--- src/rtl/mem_access_ctl_pkg.sv ---
// Shared definitions for the byte-lane RAM initiator: size codes, FSM states, byte-mask helper.
// Purely declarative; no latency and no flow control of its own.
package mem_access_defs;

  localparam logic [1:0] SZ_BYTE = 2'd0;
  localparam logic [1:0] SZ_HALF = 2'd1;
  localparam logic [1:0] SZ_WORD = 2'd2;

  typedef enum logic [2:0] {
    ST_IDLE,
    ST_ISSUE0,
    ST_ISSUE1,
    ST_CAPTURE,
    ST_RESP
  } state_t;

  // Size code 3 is handled as a word.
  function automatic logic [2:0] size_bytes(input logic [1:0] sz);
    case (sz)
      SZ_BYTE: size_bytes = 3'd1;
      SZ_HALF: size_bytes = 3'd2;
      default: size_bytes = 3'd4;
    endcase
  endfunction

  // Bits [3:0] are lanes of the first row, bits [7:4] lanes of the following row.
  function automatic logic [7:0] mask(input logic [1:0] o, input logic [2:0] n);
    mask = ((8'd1 << n) - 8'd1) << o;
  endfunction

endpackage

--- src/rtl/mem_byte_rotator.sv ---
// Byte steering between request order and lane order: write rotate-left by 8*offset, read extract.
// Combinational, zero latency; no flow control.
module mem_byte_rotator
  import mem_access_defs::*;
(
  input  logic [1:0]  offset,
  input  logic [1:0]  size,
  input  logic [31:0] wdata,
  output logic [31:0] wdata_rot,
  input  logic [63:0] rdata_rows,
  output logic [31:0] rdata
);

  logic [5:0]  shamt;
  logic [31:0] rdata_shift;
  logic [31:0] keep;

  assign shamt       = {1'b0, offset, 3'b000};
  // Low half of the doubled word shifted right by 32-8*o is the left rotate by 8*o.
  assign wdata_rot   = 32'({wdata, wdata} >> (6'd32 - shamt));
  assign rdata_shift = 32'(rdata_rows >> shamt);

  always_comb begin
    case (size)
      SZ_BYTE: keep = 32'h0000_00FF;
      SZ_HALF: keep = 32'h0000_FFFF;
      default: keep = 32'hFFFF_FFFF;
    endcase
  end

  assign rdata = rdata_shift & keep;

endmodule

--- src/rtl/mem_access_ctl.sv ---
// Byte-addressed load/store to four 8-bit RAM lanes, splitting row-crossing accesses in two.
// Latency T+2..T+4 accept-to-response; req_ready low while busy, response cannot be stalled.
module mem_access_ctl
  import mem_access_defs::*;
#(
  parameter int ADDR_WIDTH = 14
) (
  input  logic                  clk,
  input  logic                  reset,
  input  logic                  req_valid,
  output logic                  req_ready,
  input  logic                  req_we,
  input  logic [ADDR_WIDTH+1:0] req_addr,
  input  logic [1:0]            req_size,
  input  logic [31:0]           req_wdata,
  output logic                  rsp_valid,
  output logic [31:0]           rsp_rdata,
  output logic [ADDR_WIDTH-1:0] lane_addr,
  output logic [31:0]           lane_din,
  output logic [3:0]            lane_we,
  input  logic [31:0]           lane_dout
);

  state_t                state;
  logic                  r_we;
  logic [1:0]            r_off;
  logic [1:0]            r_size;
  logic [ADDR_WIDTH-1:0] r_row;
  logic [31:0]           r_wdata;
  logic [7:0]            r_mask;
  logic [31:0]           row_lat;
  logic [3:0]            we_q;

  logic [7:0]  req_mask;
  logic        split;
  logic [63:0] rows;
  logic [31:0] rd_extract;

  assign req_mask = mask(req_addr[1:0], size_bytes(req_size));
  assign split    = |r_mask[7:4];
  // Non-split loads only see one row; its data sits in the low half.
  assign rows     = split ? {lane_dout, row_lat} : {32'd0, lane_dout};

  mem_byte_rotator u_rot (
    .offset     (r_off),
    .size       (r_size),
    .wdata      (r_wdata),
    .wdata_rot  (lane_din),
    .rdata_rows (rows),
    .rdata      (rd_extract)
  );

  // Gating keeps a reset cycle from finishing a write already set up in we_q.
  assign lane_we = we_q & {4{~reset}};

  always_ff @(posedge clk) begin
    if (reset) begin
      state     <= ST_IDLE;
      req_ready <= 1'b1;
      rsp_valid <= 1'b0;
      rsp_rdata <= 32'd0;
      lane_addr <= '0;
      we_q      <= 4'd0;
      r_we      <= 1'b0;
      r_off     <= 2'd0;
      r_size    <= 2'd0;
      r_row     <= '0;
      r_wdata   <= 32'd0;
      r_mask    <= 8'd0;
      row_lat   <= 32'd0;
    end else begin
      case (state)
        ST_IDLE: begin
          if (req_valid) begin
            r_we      <= req_we;
            r_off     <= req_addr[1:0];
            r_size    <= req_size;
            r_row     <= req_addr[ADDR_WIDTH+1:2];
            r_wdata   <= req_wdata;
            r_mask    <= req_mask;
            lane_addr <= req_addr[ADDR_WIDTH+1:2];
            we_q      <= req_we ? req_mask[3:0] : 4'd0;
            req_ready <= 1'b0;
            state     <= ST_ISSUE0;
          end
        end
        ST_ISSUE0: begin
          if (split) begin
            lane_addr <= r_row + 1'b1;
            we_q      <= r_we ? r_mask[7:4] : 4'd0;
            state     <= ST_ISSUE1;
          end else if (!r_we) begin
            we_q  <= 4'd0;
            state <= ST_CAPTURE;
          end else begin
            we_q      <= 4'd0;
            rsp_valid <= 1'b1;
            rsp_rdata <= 32'd0;
            state     <= ST_RESP;
          end
        end
        ST_ISSUE1: begin
          we_q <= 4'd0;
          if (!r_we) begin
            row_lat <= lane_dout;
            state   <= ST_CAPTURE;
          end else begin
            rsp_valid <= 1'b1;
            rsp_rdata <= 32'd0;
            state     <= ST_RESP;
          end
        end
        ST_CAPTURE: begin
          rsp_rdata <= rd_extract;
          rsp_valid <= 1'b1;
          state     <= ST_RESP;
        end
        ST_RESP: begin
          rsp_valid <= 1'b0;
          req_ready <= 1'b1;
          state     <= ST_IDLE;
        end
        default: begin
          we_q      <= 4'd0;
          rsp_valid <= 1'b0;
          req_ready <= 1'b1;
          state     <= ST_IDLE;
        end
      endcase
    end
  end

endmodule

--- config.mk ---
export PLATFORM = ihp-sg13g2
export DESIGN_NAME = mem_access_ctl
export DESIGN_NICKNAME = d
export VERILOG_FILES = /design/src/rtl/mem_access_ctl_pkg.sv /design/src/rtl/mem_byte_rotator.sv /design/src/rtl/mem_access_ctl.sv
export SDC_FILE = /design/constraint.sdc
export NUM_CORES = 1
export LEC_CHECK = 0
export BUFFER_PORTS_ARGS = -buffer_cell sg13g2_buf_2
export CAP_MARGIN = 10
export CORE_MARGIN = 20
export CORE_UTILIZATION = 55
export DETAILED_ROUTE_END_ITERATION = 8
export PLACE_DENSITY = 0.82
export SLEW_MARGIN = 0
export SYNTH_ARGS = -nofsm -noshare
export SYNTH_HDL_FRONTEND = slang
export SYNTH_SLANG_ARGS = --single-unit
--- constraint.sdc ---
create_clock -name clk -period 2.84 [get_ports clk]
set_input_delay 0.142 -clock clk [delete_from_list [all_inputs] [get_ports clk]]
set_output_delay 0.142 -clock clk [all_outputs]
set_load 0.02 [all_outputs]
# Word-level counts from Yosys, hierarchy flattened
# Index checks and enable logic that the tools add are counted.
[classes]
n_addsub = 3
n_eq_ne = 9
shift = 4
muxes = 23
bitwise = 7
reduce_logical = 15
[op_table]
columns = ["op", "n"]
rows = [
  ["$pmux W32 S3", 1],
  ["$mux W32", 2],
  ["$mux W64", 1],
  ["$pmux W32 S2", 1],
  ["$shr A64 B5 Y32", 1],
  ["$shr A64 B6 Y32", 1],
  ["$and A32 B32 Y32", 1],
  ["$mux W14", 2],
  ["$pmux W14 S2", 1],
  ["$mux W4", 4],
  ["$add A14 B1 Y14 const B", 1],
  ["$pmux W3 S4", 1],
  ["$pmux W4 S3", 1],
  ["$reduce_and A2 Y1", 6],
  ["$mux W3", 3],
  ["$shl A1 B3 Y8 const A", 1],
  ["$shl A8 B2 Y8", 1],
  ["$sub A8 B1 Y8 const B", 1],
  ["$eq A3 B2 Y1 const B", 2],
  ["$ne A2 B2 Y1 const B", 3],
  ["$pmux W3 S2", 1],
  ["$sub A6 B5 Y6 const A", 1],
  ["$not A1 Y1", 5],
  ["$and A4 B4 Y4", 1],
  ["other kinds (14)", 18],
]
[word_totals]
ff_bits = 146
inputBits = 86
output_inout_bits = 84
wordCells = 74

# Depth between registers and ports, before layout
# Gate-level depths: netlist (run 1).
[logic_depth]
ltp_word = 8
depth_mapped = 9

# Hierarchy
# A second synthesis (run 1) with hierarchy kept.
[hier_totals]
cells_unflattened = 921
area_unflattened_um2 = 15729.4
[by_module_without_submodules]
columns = ["mod", "instances", "cells_per_inst", "area_per_inst_um2", "seq_area_each_um2"]
rows = [
  ["mem_access_ctl", 1, 747, 12612.2, 6907.4],
  ["mem_byte_rotator", 1, 174, 3117.1, 0.0],
]

# Least setup slack after synthesis (run 1)
# No wires, ideal clock.
[synth_timing]
path_kind = "register to output"
from = "register r_off[0]"
to = "output port lane_din[11]"
arrival_ns = 0.976
setup_slack_ns = 1.722
path_stages_with_launch = 6
path_buffers = 3
path_cell_list = "dfrbpq_1 -> buf_2 -> buf_2 -> buf_1 -> mux2_1 -> mux2_1"
[synth_between]
elab_chain_len = 2
[synth_rtl]
columns = ["item", "line", "text"]
rows = [
  ["from (decl)", "mem_access_ctl.sv:26", "logic [1:0] r_off;"],
  ["from (signal assigned)", "mem_access_ctl.sv:76", "r_off <= req_addr[1:0];"],
  ["$sub A6 B5 Y6", "mem_byte_rotator.sv:20", "assign wdata_rot = 32'({wdata, wdata} >> (6'd32 - shamt));"],
  ["$shr A64 B6 Y32", "mem_byte_rotator.sv:20", ""],
  ["to (decl)", "mem_access_ctl.sv:19", "output logic [31:0] lane_din,"],
]
# Every way passes these cells.

# Worst setup path in the final report (run 1)
[layout_timing]
from = "register r_off[0]"
to = "output port lane_din[26]"
# Same word-level chain as after synthesis.

==> summary.txt, run 1 <==
status: finished, violations left
failing checks: fanout limit
Pwr Total: 0.00630 W
Avg WL per Cell: 27.9 um
Die X: 205 um
Worst Setup Start Kind: flip-flop
Netlist cell types: 35
DRT antenna net count: 0
Rows: 42
Synth Register Bits: 141
clock buffer depth: 3
Synth Cell Area: 15000 um^2
Post-CTS Resized: 0
Placement Setup Slack: 1010 ps
IO Port Bufs: 169
hold crit path type: primary input to flip-flop
vias in the first global route: 8162
synth warn: 1
Power Dens Cells: 312 nW/um^2
sequential share of the synthesized area: 46.0%
CTS Root Cell: buf_8
CTS tree: done
global-route wire length before repair: 57000 um
IO Pins: 170
Die H: 205 um
worst slew pin tran: 522 ps
P&R area growth vs syn: 34.6%
DRT Wirelength: 37400 um
gr ovfl total: 0
max-fanout violation count: 1
HPWL Detailed: 27600 um
drt initial violations: 533
Metal3 wire length: 16200 um
period utilization: 67.8%
CTS Buf Count: 49
GPL Wtd Cong: 0.549
CP Max Fanout: 8
kind of end point of the critical path: output port
core area: 26100 um^2
syn avg cell area: 17.1 um^2
maxcap violations: 0
post-synthesis cell count: 880
Post-CTS Setup Inserts: 0
Final setup viols: 0
Reg clk slew, reported paths: 30 ps
Fmax: 0.519 GHz
vias per cell: 5.89
DRC violations left: 0
n_taps: 0
TritonCTS Sinks: 141
Leak: 531 nW
final worst path period need: 1930 ps
Slew Limit Fails: 0
clk_skew: 9.45 ps
top area cells in the synthesized netlist: dfrbpq_1, mux2_1, nand2_1
Metal2 wire length: 19300 um
Synth top area share: 46.0%
CP required: 2700 ps
Metal4 Wirelength: 1820 um
setup TNS: 0 ps
worst skew pair latency: 380 ps
Die Area: 42100 um^2
slack of the critical path: 915 ps
CP arrival: 1780 ps
GRT Total Usage: 11.7%
initial antenna violation count: 0
Rel. slew slack: 79.2%
top layer in use: Metal5
critical path type: flip-flop to output port
antenna cells: 0
RSZ-0062 raised after global routing: no
final hold violations: 0
drt first pass iters: 5
NumNets Final: 1415
dominant cell type by area after synthesis: dfrbpq_1
Vias: 7886
VDD IR max: 6610 uV
share of cells above drive strength 1: 17.1%
htree depth: 5
largest net degree at the start of global routing: 17
Fillers: 1052
Initial Util: 57.4%
power breakdown:
group	switching [W]	internal, W
logic	0.000504	0.000440
registers	0.0000675	0.00287
clock network	0.000740	0.00168
placed cells by master, fill, tap and decap left out, types with 2 or more instances in the layout:
cell / netlist / final
a21o_1: 17 / 17
a21oi_1: 105 / 105
a221oi_1: 12 / 12
a22oi_1: 19 / 19
and2_1: 4 / 4
buf_1: 37 / 86
buf_16: 1 / 16
buf_2: 21 / 169
buf_8: 10 / 33
dfrbpq_1: 141 / 141
dlygate4sd3_1: 0 / 79
inv_1: 15 / 28
mux2_1: 108 / 108
mux4_1: 15 / 15
nand2_1: 222 / 222
nand2b_1: 4 / 4
nand2b_2: 2 / 2
nand3_1: 33 / 33
nand3b_1: 2 / 2
nand4_1: 2 / 2
nor2_1: 18 / 18
nor2_2: 2 / 2
nor2b_1: 7 / 7
nor3_1: 13 / 13
nor3_2: 2 / 2
nor4_2: 3 / 3
o21ai_1: 38 / 38
or3_1: 3 / 3
tiehi: 1 / 141
xnor2_1: 6 / 6
xor2_1: 6 / 6
path summary, 6_finish.rpt:
kind | startpoint | to | slack [ps] | cells past startpoint
worst max-delay path | r_off[0] | lane_din[26] | 910 | 6
worst min-delay path | lane_dout[16] | row_lat[16] | 20 | 3
worst max register to register | r_mask[4] | rsp_rdata[20] | 960 | 8
worst min register to register | rsp_rdata[19] | rsp_rdata[19] | 280 | 2
critical path, cell delays in order (launching register included):
cell and delay, ps:
dfrbpq_1 260, buf_1 230, buf_1 240, buf_1 240, mux2_1 220, mux2_1 120
buf_2 110
metrics by stage:
step / hold slack [ps] / cell area, um^2 / cells / util [%]
after floorplan: 248 / 16000 / 1020 / -
after global placement: 276 / 17300 / 1199 / 66.3
after detailed placement: 278 / 17300 / 1199 / 66.3
after CTS: 0.294 / 20200 / 1340 / 77.3
after global routing: 17.1 / 20200 / 1340 / 77.3
final: 18.0 / 20200 / 1340 / 77.3
cells in the mapped netlist (all sizes together):
master  instances
or2             1
inv            16
a21o           17
xor2            6
a21oi         105
nor4            4
nand2b          6
and2            4
nand3b          2
nand3          33
o21ai          38
tiehi           1
nand4           2
or3             3
a221oi         12
a22oi          19
mux4           15
buf            76
nand2         223
dfrbpq        141
mux2          108
nor3           15
xnor2           6
nor2b           7
nor2           20
metal layers:
| metal | vias up | GRT usage (%) |
|---|---|---|
| Metal3 | 281 | 18.1 |
| Metal5 | - | 0.0827 |
| Metal4 | 6 | 0.630 |
| Metal1 | 3953 | - |
| Metal2 | 3646 | 29.4 |
state kept, by name, summed over array words and instances (netlist names), 2 cells and up:
register	cells
lane_addr	14
r_mask	3
r_off	2
r_row	14
r_size	2
r_wdata	32
row_lat	32
rsp_rdata	32
state	3
we_q	4
area by class of cell:
class                      instances  area, um^2  area share (%)
clock buffer                      49        1500            7.45
sequential                       141        6910            34.2
multi-input combinational        646        7160            35.4
inverter                          16        88.9           0.440
clock inverter                    13        70.8           0.350
timing repair buffer             334        3450            17.1
tie                              141        1020            5.07
timing repair:
item                                   in CTS  in global routing
hold buffers                               79                  0
endpoints found under the hold margin      85                  0
setup endpoints to repair                   0                  0
logic make-up (layout without fill, tap and decap cells):
kind of cell / after synthesis / after routing / share of synthesized area (%)
and+or+nand+nor: 320 / 320 / 17.1
AOI/OAI and AO/OA: 191 / 191 / 12.6
DFF: 141 / 141 / 46.0
muxes: 123 / 123 / 16.9
buffers and inverters: 92 / 412 / 6.20
xor gates and xnor gates: 12 / 12 / 1.16
other: 1 / 141 / 0.0484
Power figures use the tool's default switching activity.
==> run 2: changes to the inputs <==
--- a/config.mk
+++ b/config.mk
@@ -8,9 +8,9 @@
 export BUFFER_PORTS_ARGS = -buffer_cell sg13g2_buf_2
 export CAP_MARGIN = 10
 export CORE_MARGIN = 20
-export CORE_UTILIZATION = 55
+export CORE_UTILIZATION = 51
 export DETAILED_ROUTE_END_ITERATION = 8
-export PLACE_DENSITY = 0.82
+export PLACE_DENSITY = 0.8
 export SLEW_MARGIN = 0
 export SYNTH_ARGS = -nofsm -noshare
 export SYNTH_HDL_FRONTEND = slang
==> constraint.sdc (replaced) <==
create_clock -name clk -period 1.6 [get_ports clk]
set_input_delay 0.08 -clock clk [delete_from_list [all_inputs] [get_ports clk]]
set_output_delay 0.08 -clock clk [all_outputs]
set_load 0.02 [all_outputs]
==> summary.txt, run 2 (synthesis gave the netlist of run 1 again) <==
Metal4 Wirelength: 2310 um (was 1820 um)
critical path type: flip-flop to output port (unchanged)
Cells after DPL: 1218 (was 1199)
CTS Buf Count: 49 (unchanged)
CP required: 1520 ps (was 2700 ps)
Top Registers: r_wdata (32), row_lat (32), rsp_rdata (32) (unchanged)
DRT Wirelength: 37700 um (was 37400 um)
worst slew pin tran: 405 ps (was 522 ps)
period utilization: 95.2%
Initial Util: 52.6% (was 57.4%)
vias in the first global route: 8207 (was 8162)
failing checks: fanout limit (unchanged)
Power Dens Cells: 548 nW/um^2 (was 312 nW/um^2)
final hold violations: 0 (unchanged)
TritonCTS Sinks: 141 (unchanged)
htree depth: 5 (unchanged)
hold crit path type: primary input to flip-flop (unchanged)
Rel. slew slack: 83.8% (was 79.2%)
CP arrival: 1440 ps (was 1780 ps)
Vias: 8061 (was 7886)
drt initial violations: 542 (was 533)
worst-path cell with the longest stage delay: dfrbpq_1 (unchanged)
Final setup viols: 0 (unchanged)
RR Endpoint: row_lat[21] (was rsp_rdata[20])
final worst path period need: 1520 ps
Final Util: 72.0% (was 77.3%)
internal power: 0.00890 W (was 0.00499 W)
Die Area: 44700 um^2 (was 42100 um^2)
share of cells above drive strength 1: 18.2% (was 17.1%)
initial antenna violation count: 0 (unchanged)
gr ovfl total: 0 (unchanged)
vias per cell: 5.90 (was 5.89)
clk_skew: 7.20 ps (was 9.45 ps)
Metal2 wire length: 19400 um (was 19300 um)
Pwr Total: 0.0112 W (was 0.00630 W)
switching power: 0.00234 W (was 0.00131 W)
Leak: 652 nW (was 531 nW)
maxcap violations: 0 (unchanged)
CTS Root Cell: buf_8 (unchanged)
global-route wire length before repair: 57100 um (was 57000 um)
DRT antenna net count: 0 (unchanged)
Setup crit start: r_off[0] (unchanged)
Slew Limit Fails: 0 (unchanged)
most common cell after layout, fill and taps aside: nand2_1 (unchanged)
crit-path max cell delay: 240 ps (was 260 ps)
VDD IR max: 6770 uV (was 6610 uV)
CP Max Fanout: 8 (unchanged)
max-fanout violation count: 1 (unchanged)
Flop pwr share: 46.3% (was 46.6%)
Cell Chain, Critical Path: buf_2 -> buf_1 -> mux2_1 -> mux2_1 -> buf_2 (was buf_1 -> buf_1 -> buf_1 -> mux2_1 -> mux2_1 -> buf_2)
antenna cells: 0 (unchanged)
Worst Setup Start Kind: flip-flop (unchanged)
RSZ-0062 raised after global routing: yes (was no)
CTS tree: done (unchanged)
GRT Total Usage: 11.2% (was 11.7%)
worst skew pair latency: 370 ps (was 380 ps)
clock buffer depth: 3 (unchanged)
Reg clk slew, reported paths: 30 ps (about the same)
Die X: 212 um (was 205 um)
Rows: 44 (was 42)
clock power share: 38.3% (was 38.5%)
Fmax: 0.657 GHz
combinational group share of total power: 15.4% (was 15.0%)
n_taps: 0 (unchanged)
IO Port Bufs: 169 (unchanged)
Fillers: 1297 (was 1052)
most frequent cells in the layout: nand2_1, buf_2, dfrbpq_1, tiehi, mux2_1 (unchanged)
Avg WL per Cell: 27.6 um (was 27.9 um)
kind of end point of the critical path: output port (unchanged)
RR Startpoint: state[2] (was r_mask[4])
core area: 28500 um^2 (was 26100 um^2)
CP endpoint: lane_din[23] (was lane_din[26])
setup TNS: 0 ps (unchanged)
Die H: 212 um (was 205 um)
P&R area growth vs syn: 36.7% (was 34.6%)
HPWL Detailed: 27600 um (about the same)
smallest hold slack: 27.9 ps (was 18.0 ps)
switching share of power: 20.8% (about the same)
drt first pass iters: 5 (unchanged)
Metal3 wire length: 15900 um (was 16200 um)
DRC violations left: 0 (unchanged)
NumNets Final: 1442 (was 1415)
flop2flop setup slack: 140 ps (was 960 ps)
fin cells: 1367 (was 1340)
IO Pins: 170 (unchanged)
largest net degree at the start of global routing: 17 (unchanged)
Reg2Reg Depth: 7 (was 8)
status: finished, violations left (unchanged)
GPL Wtd Cong: 0.551 (was 0.549)
-- run 2: changes by cell type in the layout (fill, tap and decap cells not counted) --
cell / before / now
buf_1: 86 / 90
buf_2: 169 / 184
buf_4: 0 / 1
buf_8: 33 / 35
dlygate4sd3_1: 79 / 84
inv_1: 28 / 27
inv_2: 1 / 2
nor3_1: 13 / 12
nor3_2: 2 / 3
-- run 2: routing by layer --
layer,global-route usage (%),up-vias,share of wire [%]
Metal1,-,4009,-
Metal5,0,-,0
Metal4,0.435,0,6.1
Metal2,29.2,3721,52
Metal3,16.6,331,42
-- run 2: timing repair --
action,CTS,global route
setup buffers,0,3
endpoints found under the hold margin,95,0
gates resized for setup,2,5
hold buffers,84,0
pin swaps,0,1
endpoints found under the setup margin,5,33
gates cloned,0,0
-- run 2: worst max-delay path, delay by kind of cell, from the launching register on --
kind | cells | cell delay, ps
buf+inv | 3 | 490
flops | 1 | 240
mux | 2 | 340
-- run 2: area by class of cell --
type                            instances  area (um^2)  area share (%)
Clock inverter                         13         70.8           0.345
Tie cell                              141         1020            4.99
Inverter                               16         90.7           0.442
Sequential cell                       141         6910            33.7
Timing Repair Buffer                  361         3760            18.3
Clock buffer                           49         1500            7.33
Multi-Input combinational cell        646         7170            34.9
-- run 2: worst min path at each step --
stage / start / to / slack (ps) / depth (start not counted)
4_1_cts: reset / r_we / 6 / 3
3_5_place_dp: req_wdata[14] / r_wdata[14] / 260 / 3
3_3_place_gp: req_wdata[13] / r_wdata[13] / 250 / 3
6_report: reset / r_we / 30 / 3
2_1_floorplan: req_addr[2] / r_row[0] / 190 / 2
5_1_grt: reset / r_we / 10 / 3
-- run 2: power groups by stage --
| stage | Sequential (W) | Combinational (W) | Clock, W |
|---|---|---|---|
| 2_1_floorplan | 0.00523 | 0.00112 | 0 |
| 3_5_place_dp | 0.00524 | 0.00154 | 0 |
| 4_1_cts | 0.00520 | 0.00168 | 0.00430 |
| 3_3_place_gp | 0.00523 | 0.00151 | 0 |
| 5_1_grt | 0.00522 | 0.00187 | 0.00450 |
| 6_report | 0.00520 | 0.00173 | 0.00430 |
-- run 2: per-stage QoR --
stage,instance area [um^2],worst slack (ps)
global route,20500,-7.64
CTS,20500,9.02
floorplan,16000,503
detailed placement,17500,89.6
finish,20500,77.0
global placement,17500,165
==> run 3: changes to the inputs <==
--- a/config.mk
+++ b/config.mk
@@ -8,9 +8,9 @@
 export BUFFER_PORTS_ARGS = -buffer_cell sg13g2_buf_2
 export CAP_MARGIN = 10
 export CORE_MARGIN = 20
-export CORE_UTILIZATION = 51
+export CORE_UTILIZATION = 45
 export DETAILED_ROUTE_END_ITERATION = 8
-export PLACE_DENSITY = 0.8
+export PLACE_DENSITY = 0.72
 export SLEW_MARGIN = 0
 export SYNTH_ARGS = -nofsm -noshare
 export SYNTH_HDL_FRONTEND = slang
==> summary.txt, run 3 (synthesis gave the netlist of run 1 again) <==
Multi-input gate area: 7160 um^2 (was 7170 um^2)
hold crit path type: primary input to flip-flop (unchanged)
clock power share: 38.2% (was 38.3%)
P&R area growth vs syn: 36.9% (was 36.7%)
core area: 32400 um^2 (was 28500 um^2)
drt first pass iters: 5 (unchanged)
n_taps: 0 (unchanged)
failing checks: fanout limit (unchanged)
FF+latch area: 6910 um^2 (about the same)
Die H: 223 um (was 212 um)
Metal2 wire length: 18300 um (was 19400 um)
top layer in use: Metal4 (unchanged)
Vias: 7636 (was 8061)
Flop pwr share: 46.3% (about the same)
NumNets Final: 1430 (was 1442)
CP required: 1520 ps (about the same)
Final setup viols: 0 (unchanged)
TritonCTS Sinks: 141 (unchanged)
maxcap violations: 0 (unchanged)
Top Registers: r_wdata (32), row_lat (32), rsp_rdata (32) (unchanged)
Slew Limit Fails: 0 (unchanged)
combinational group share of total power: 15.5% (was 15.4%)
vias in the first global route: 8077 (was 8207)
switching share of power: 20.6% (was 20.8%)
Rel. slew slack: 83.4% (was 83.8%)
RSZ-0062 raised after global routing: no (was yes)
final worst path period need: 1490 ps (was 1520 ps)
Placement Setup Slack: 135 ps (was 89.6 ps)
CTS Root Cell: buf_8 (unchanged)
clock buffer depth: 3 (unchanged)
fin cells: 1355 (was 1367)
switching power: 0.00231 W (was 0.00234 W)
DRT antenna net count: 0 (unchanged)
initial antenna violation count: 0 (unchanged)
Initial Util: 46.3% (was 52.6%)
antenna cells: 0 (unchanged)
drt initial violations: 330 (was 542)
Reg2Reg Depth: 6 (was 7)
setup TNS: 0 ps (unchanged)
worst skew pair latency: 370 ps (about the same)
CP arrival: 1410 ps (was 1440 ps)
critical path type: flip-flop to output port (unchanged)
HPWL Detailed: 27500 um (was 27600 um)
Fillers: 1643 (was 1297)
vias per cell: 5.64 (was 5.90)
Avg WL per Cell: 26.5 um (was 27.6 um)
period utilization: 93.2% (was 95.2%)
largest net degree at the start of global routing: 17 (unchanged)
kind of end point of the critical path: output port (unchanged)
Fmax: 0.671 GHz (was 0.657 GHz)
Metal4 Wirelength: 1540 um (was 2310 um)
clk_skew: 9.54 ps (was 7.20 ps)
GPL Wtd Cong: 0.512 (was 0.551)
internal power: 0.00892 W (was 0.00890 W)
gr ovfl total: 0 (unchanged)
CTS Buf Count: 49 (unchanged)
slack of the critical path: 109 ps (was 77.0 ps)
Metal3 wire length: 16000 um (was 15900 um)
most frequent cells in the layout: nand2_1, buf_2, tiehi (was nand2_1, buf_2, dfrbpq_1, tiehi, mux2_1)
htree depth: 5 (unchanged)
DRT Wirelength: 35900 um (was 37700 um)
Cells after DPL: 1210 (was 1218)
max-fanout violation count: 1 (unchanged)
Worst Setup Start Kind: flip-flop (unchanged)
CTS tree: done (unchanged)
Rows: 47 (was 44)
most common cell after layout, fill and taps aside: nand2_1 (unchanged)
WHS Path Cells: 5 (was 3)
Die X: 223 um (was 212 um)
IO Pins: 170 (unchanged)
worst slew pin tran: 417 ps (was 405 ps)
IO Port Bufs: 169 (unchanged)
global-route wire length before repair: 55000 um (was 57100 um)
CP Max Fanout: 8 (unchanged)
Leak: 891 nW (was 652 nW)
Power Dens Cells: 547 nW/um^2 (was 548 nW/um^2)
share of cells above drive strength 1: 18.7% (was 18.2%)
GRT Total Usage: 9.66% (was 11.2%)
Reg clk slew, reported paths: 20 ps (was 30 ps)
final hold violations: 0 (unchanged)
status: finished, violations left (unchanged)
Pwr Total: 0.0112 W (about the same)
DRC violations left: 0 (unchanged)
VDD IR max: 14400 uV (was 6770 uV)
Die Area: 49600 um^2 (was 44700 um^2)
-- run 3: cell count changes in the layout (fill, tap and decap cells not counted), sizes merged --
cell	change
dlygate4sd3	-1
buf	-11
-- run 3: area by class of cell --
| cell class | instances | share of cell area (%) |
|---|---|---|
| repair buffers | 349 | 18.5 |
| inverters | 16 | 0.433 |
| clock inverters | 13 | 0.344 |
| clock buffers | 49 | 7.32 |
| tie cells | 141 | 4.98 |
| multi-input cells | 646 | 34.8 |
| flip-flops and latches | 141 | 33.6 |
-- run 3: per-layer routing --
| metal | track usage (%) | vias to the layer above |
|---|---|---|
| Metal5 | 0 | - |
| Metal4 | 0.340 | 0 |
| Metal3 | 15.3 | 215 |
| Metal2 | 23.9 | 3443 |
| Metal1 | - | 3978 |
-- run 3: power groups by stage --
stage	Clock [W]	Combinational (W)	Sequential (W)
2_1_floorplan	0	0.00112	0.00523
3_3_place_gp	0	0.00156	0.00523
3_5_place_dp	0	0.00158	0.00524
4_1_cts	0.00432	0.00172	0.00520
5_1_grt	0.00451	0.00189	0.00522
6_report	0.00429	0.00174	0.00520
-- run 3: critical path, stage by stage (launching register included) --
cell,delay [ps]
dfrbpq_1,250
buf_4,180
buf_2,150
buf_2,170
mux2_1,190
buf_2,100
-- run 3: repair_timing --
item,CTS,global route
pin swaps,0,1
hold buffers,83,0
hold endpoints to repair,97,0
setup buffers,0,0
endpoints found under the setup margin,9,24
gates resized for setup,2,3
-- run 3: stage by stage --
stage,util (%),hold slack [ps],area (um^2)
2_1_floorplan,-,186,16000
3_3_place_gp,54.3,251,17600
3_5_place_dp,54.3,259,17600
4_1_cts,63.4,30.2,20500
5_1_grt,63.4,40.1,20500
6_report,63.4,43.8,20500
-- run 3: final timing paths --
check                     start       endpoint  slack [ps]
hold / removal        req_valid       state[1]          40
setup reg to reg       state[1]   rsp_rdata[8]         140
hold reg to reg   rsp_rdata[21]  rsp_rdata[21]         280
setup / recovery       r_off[1]    lane_din[4]         110
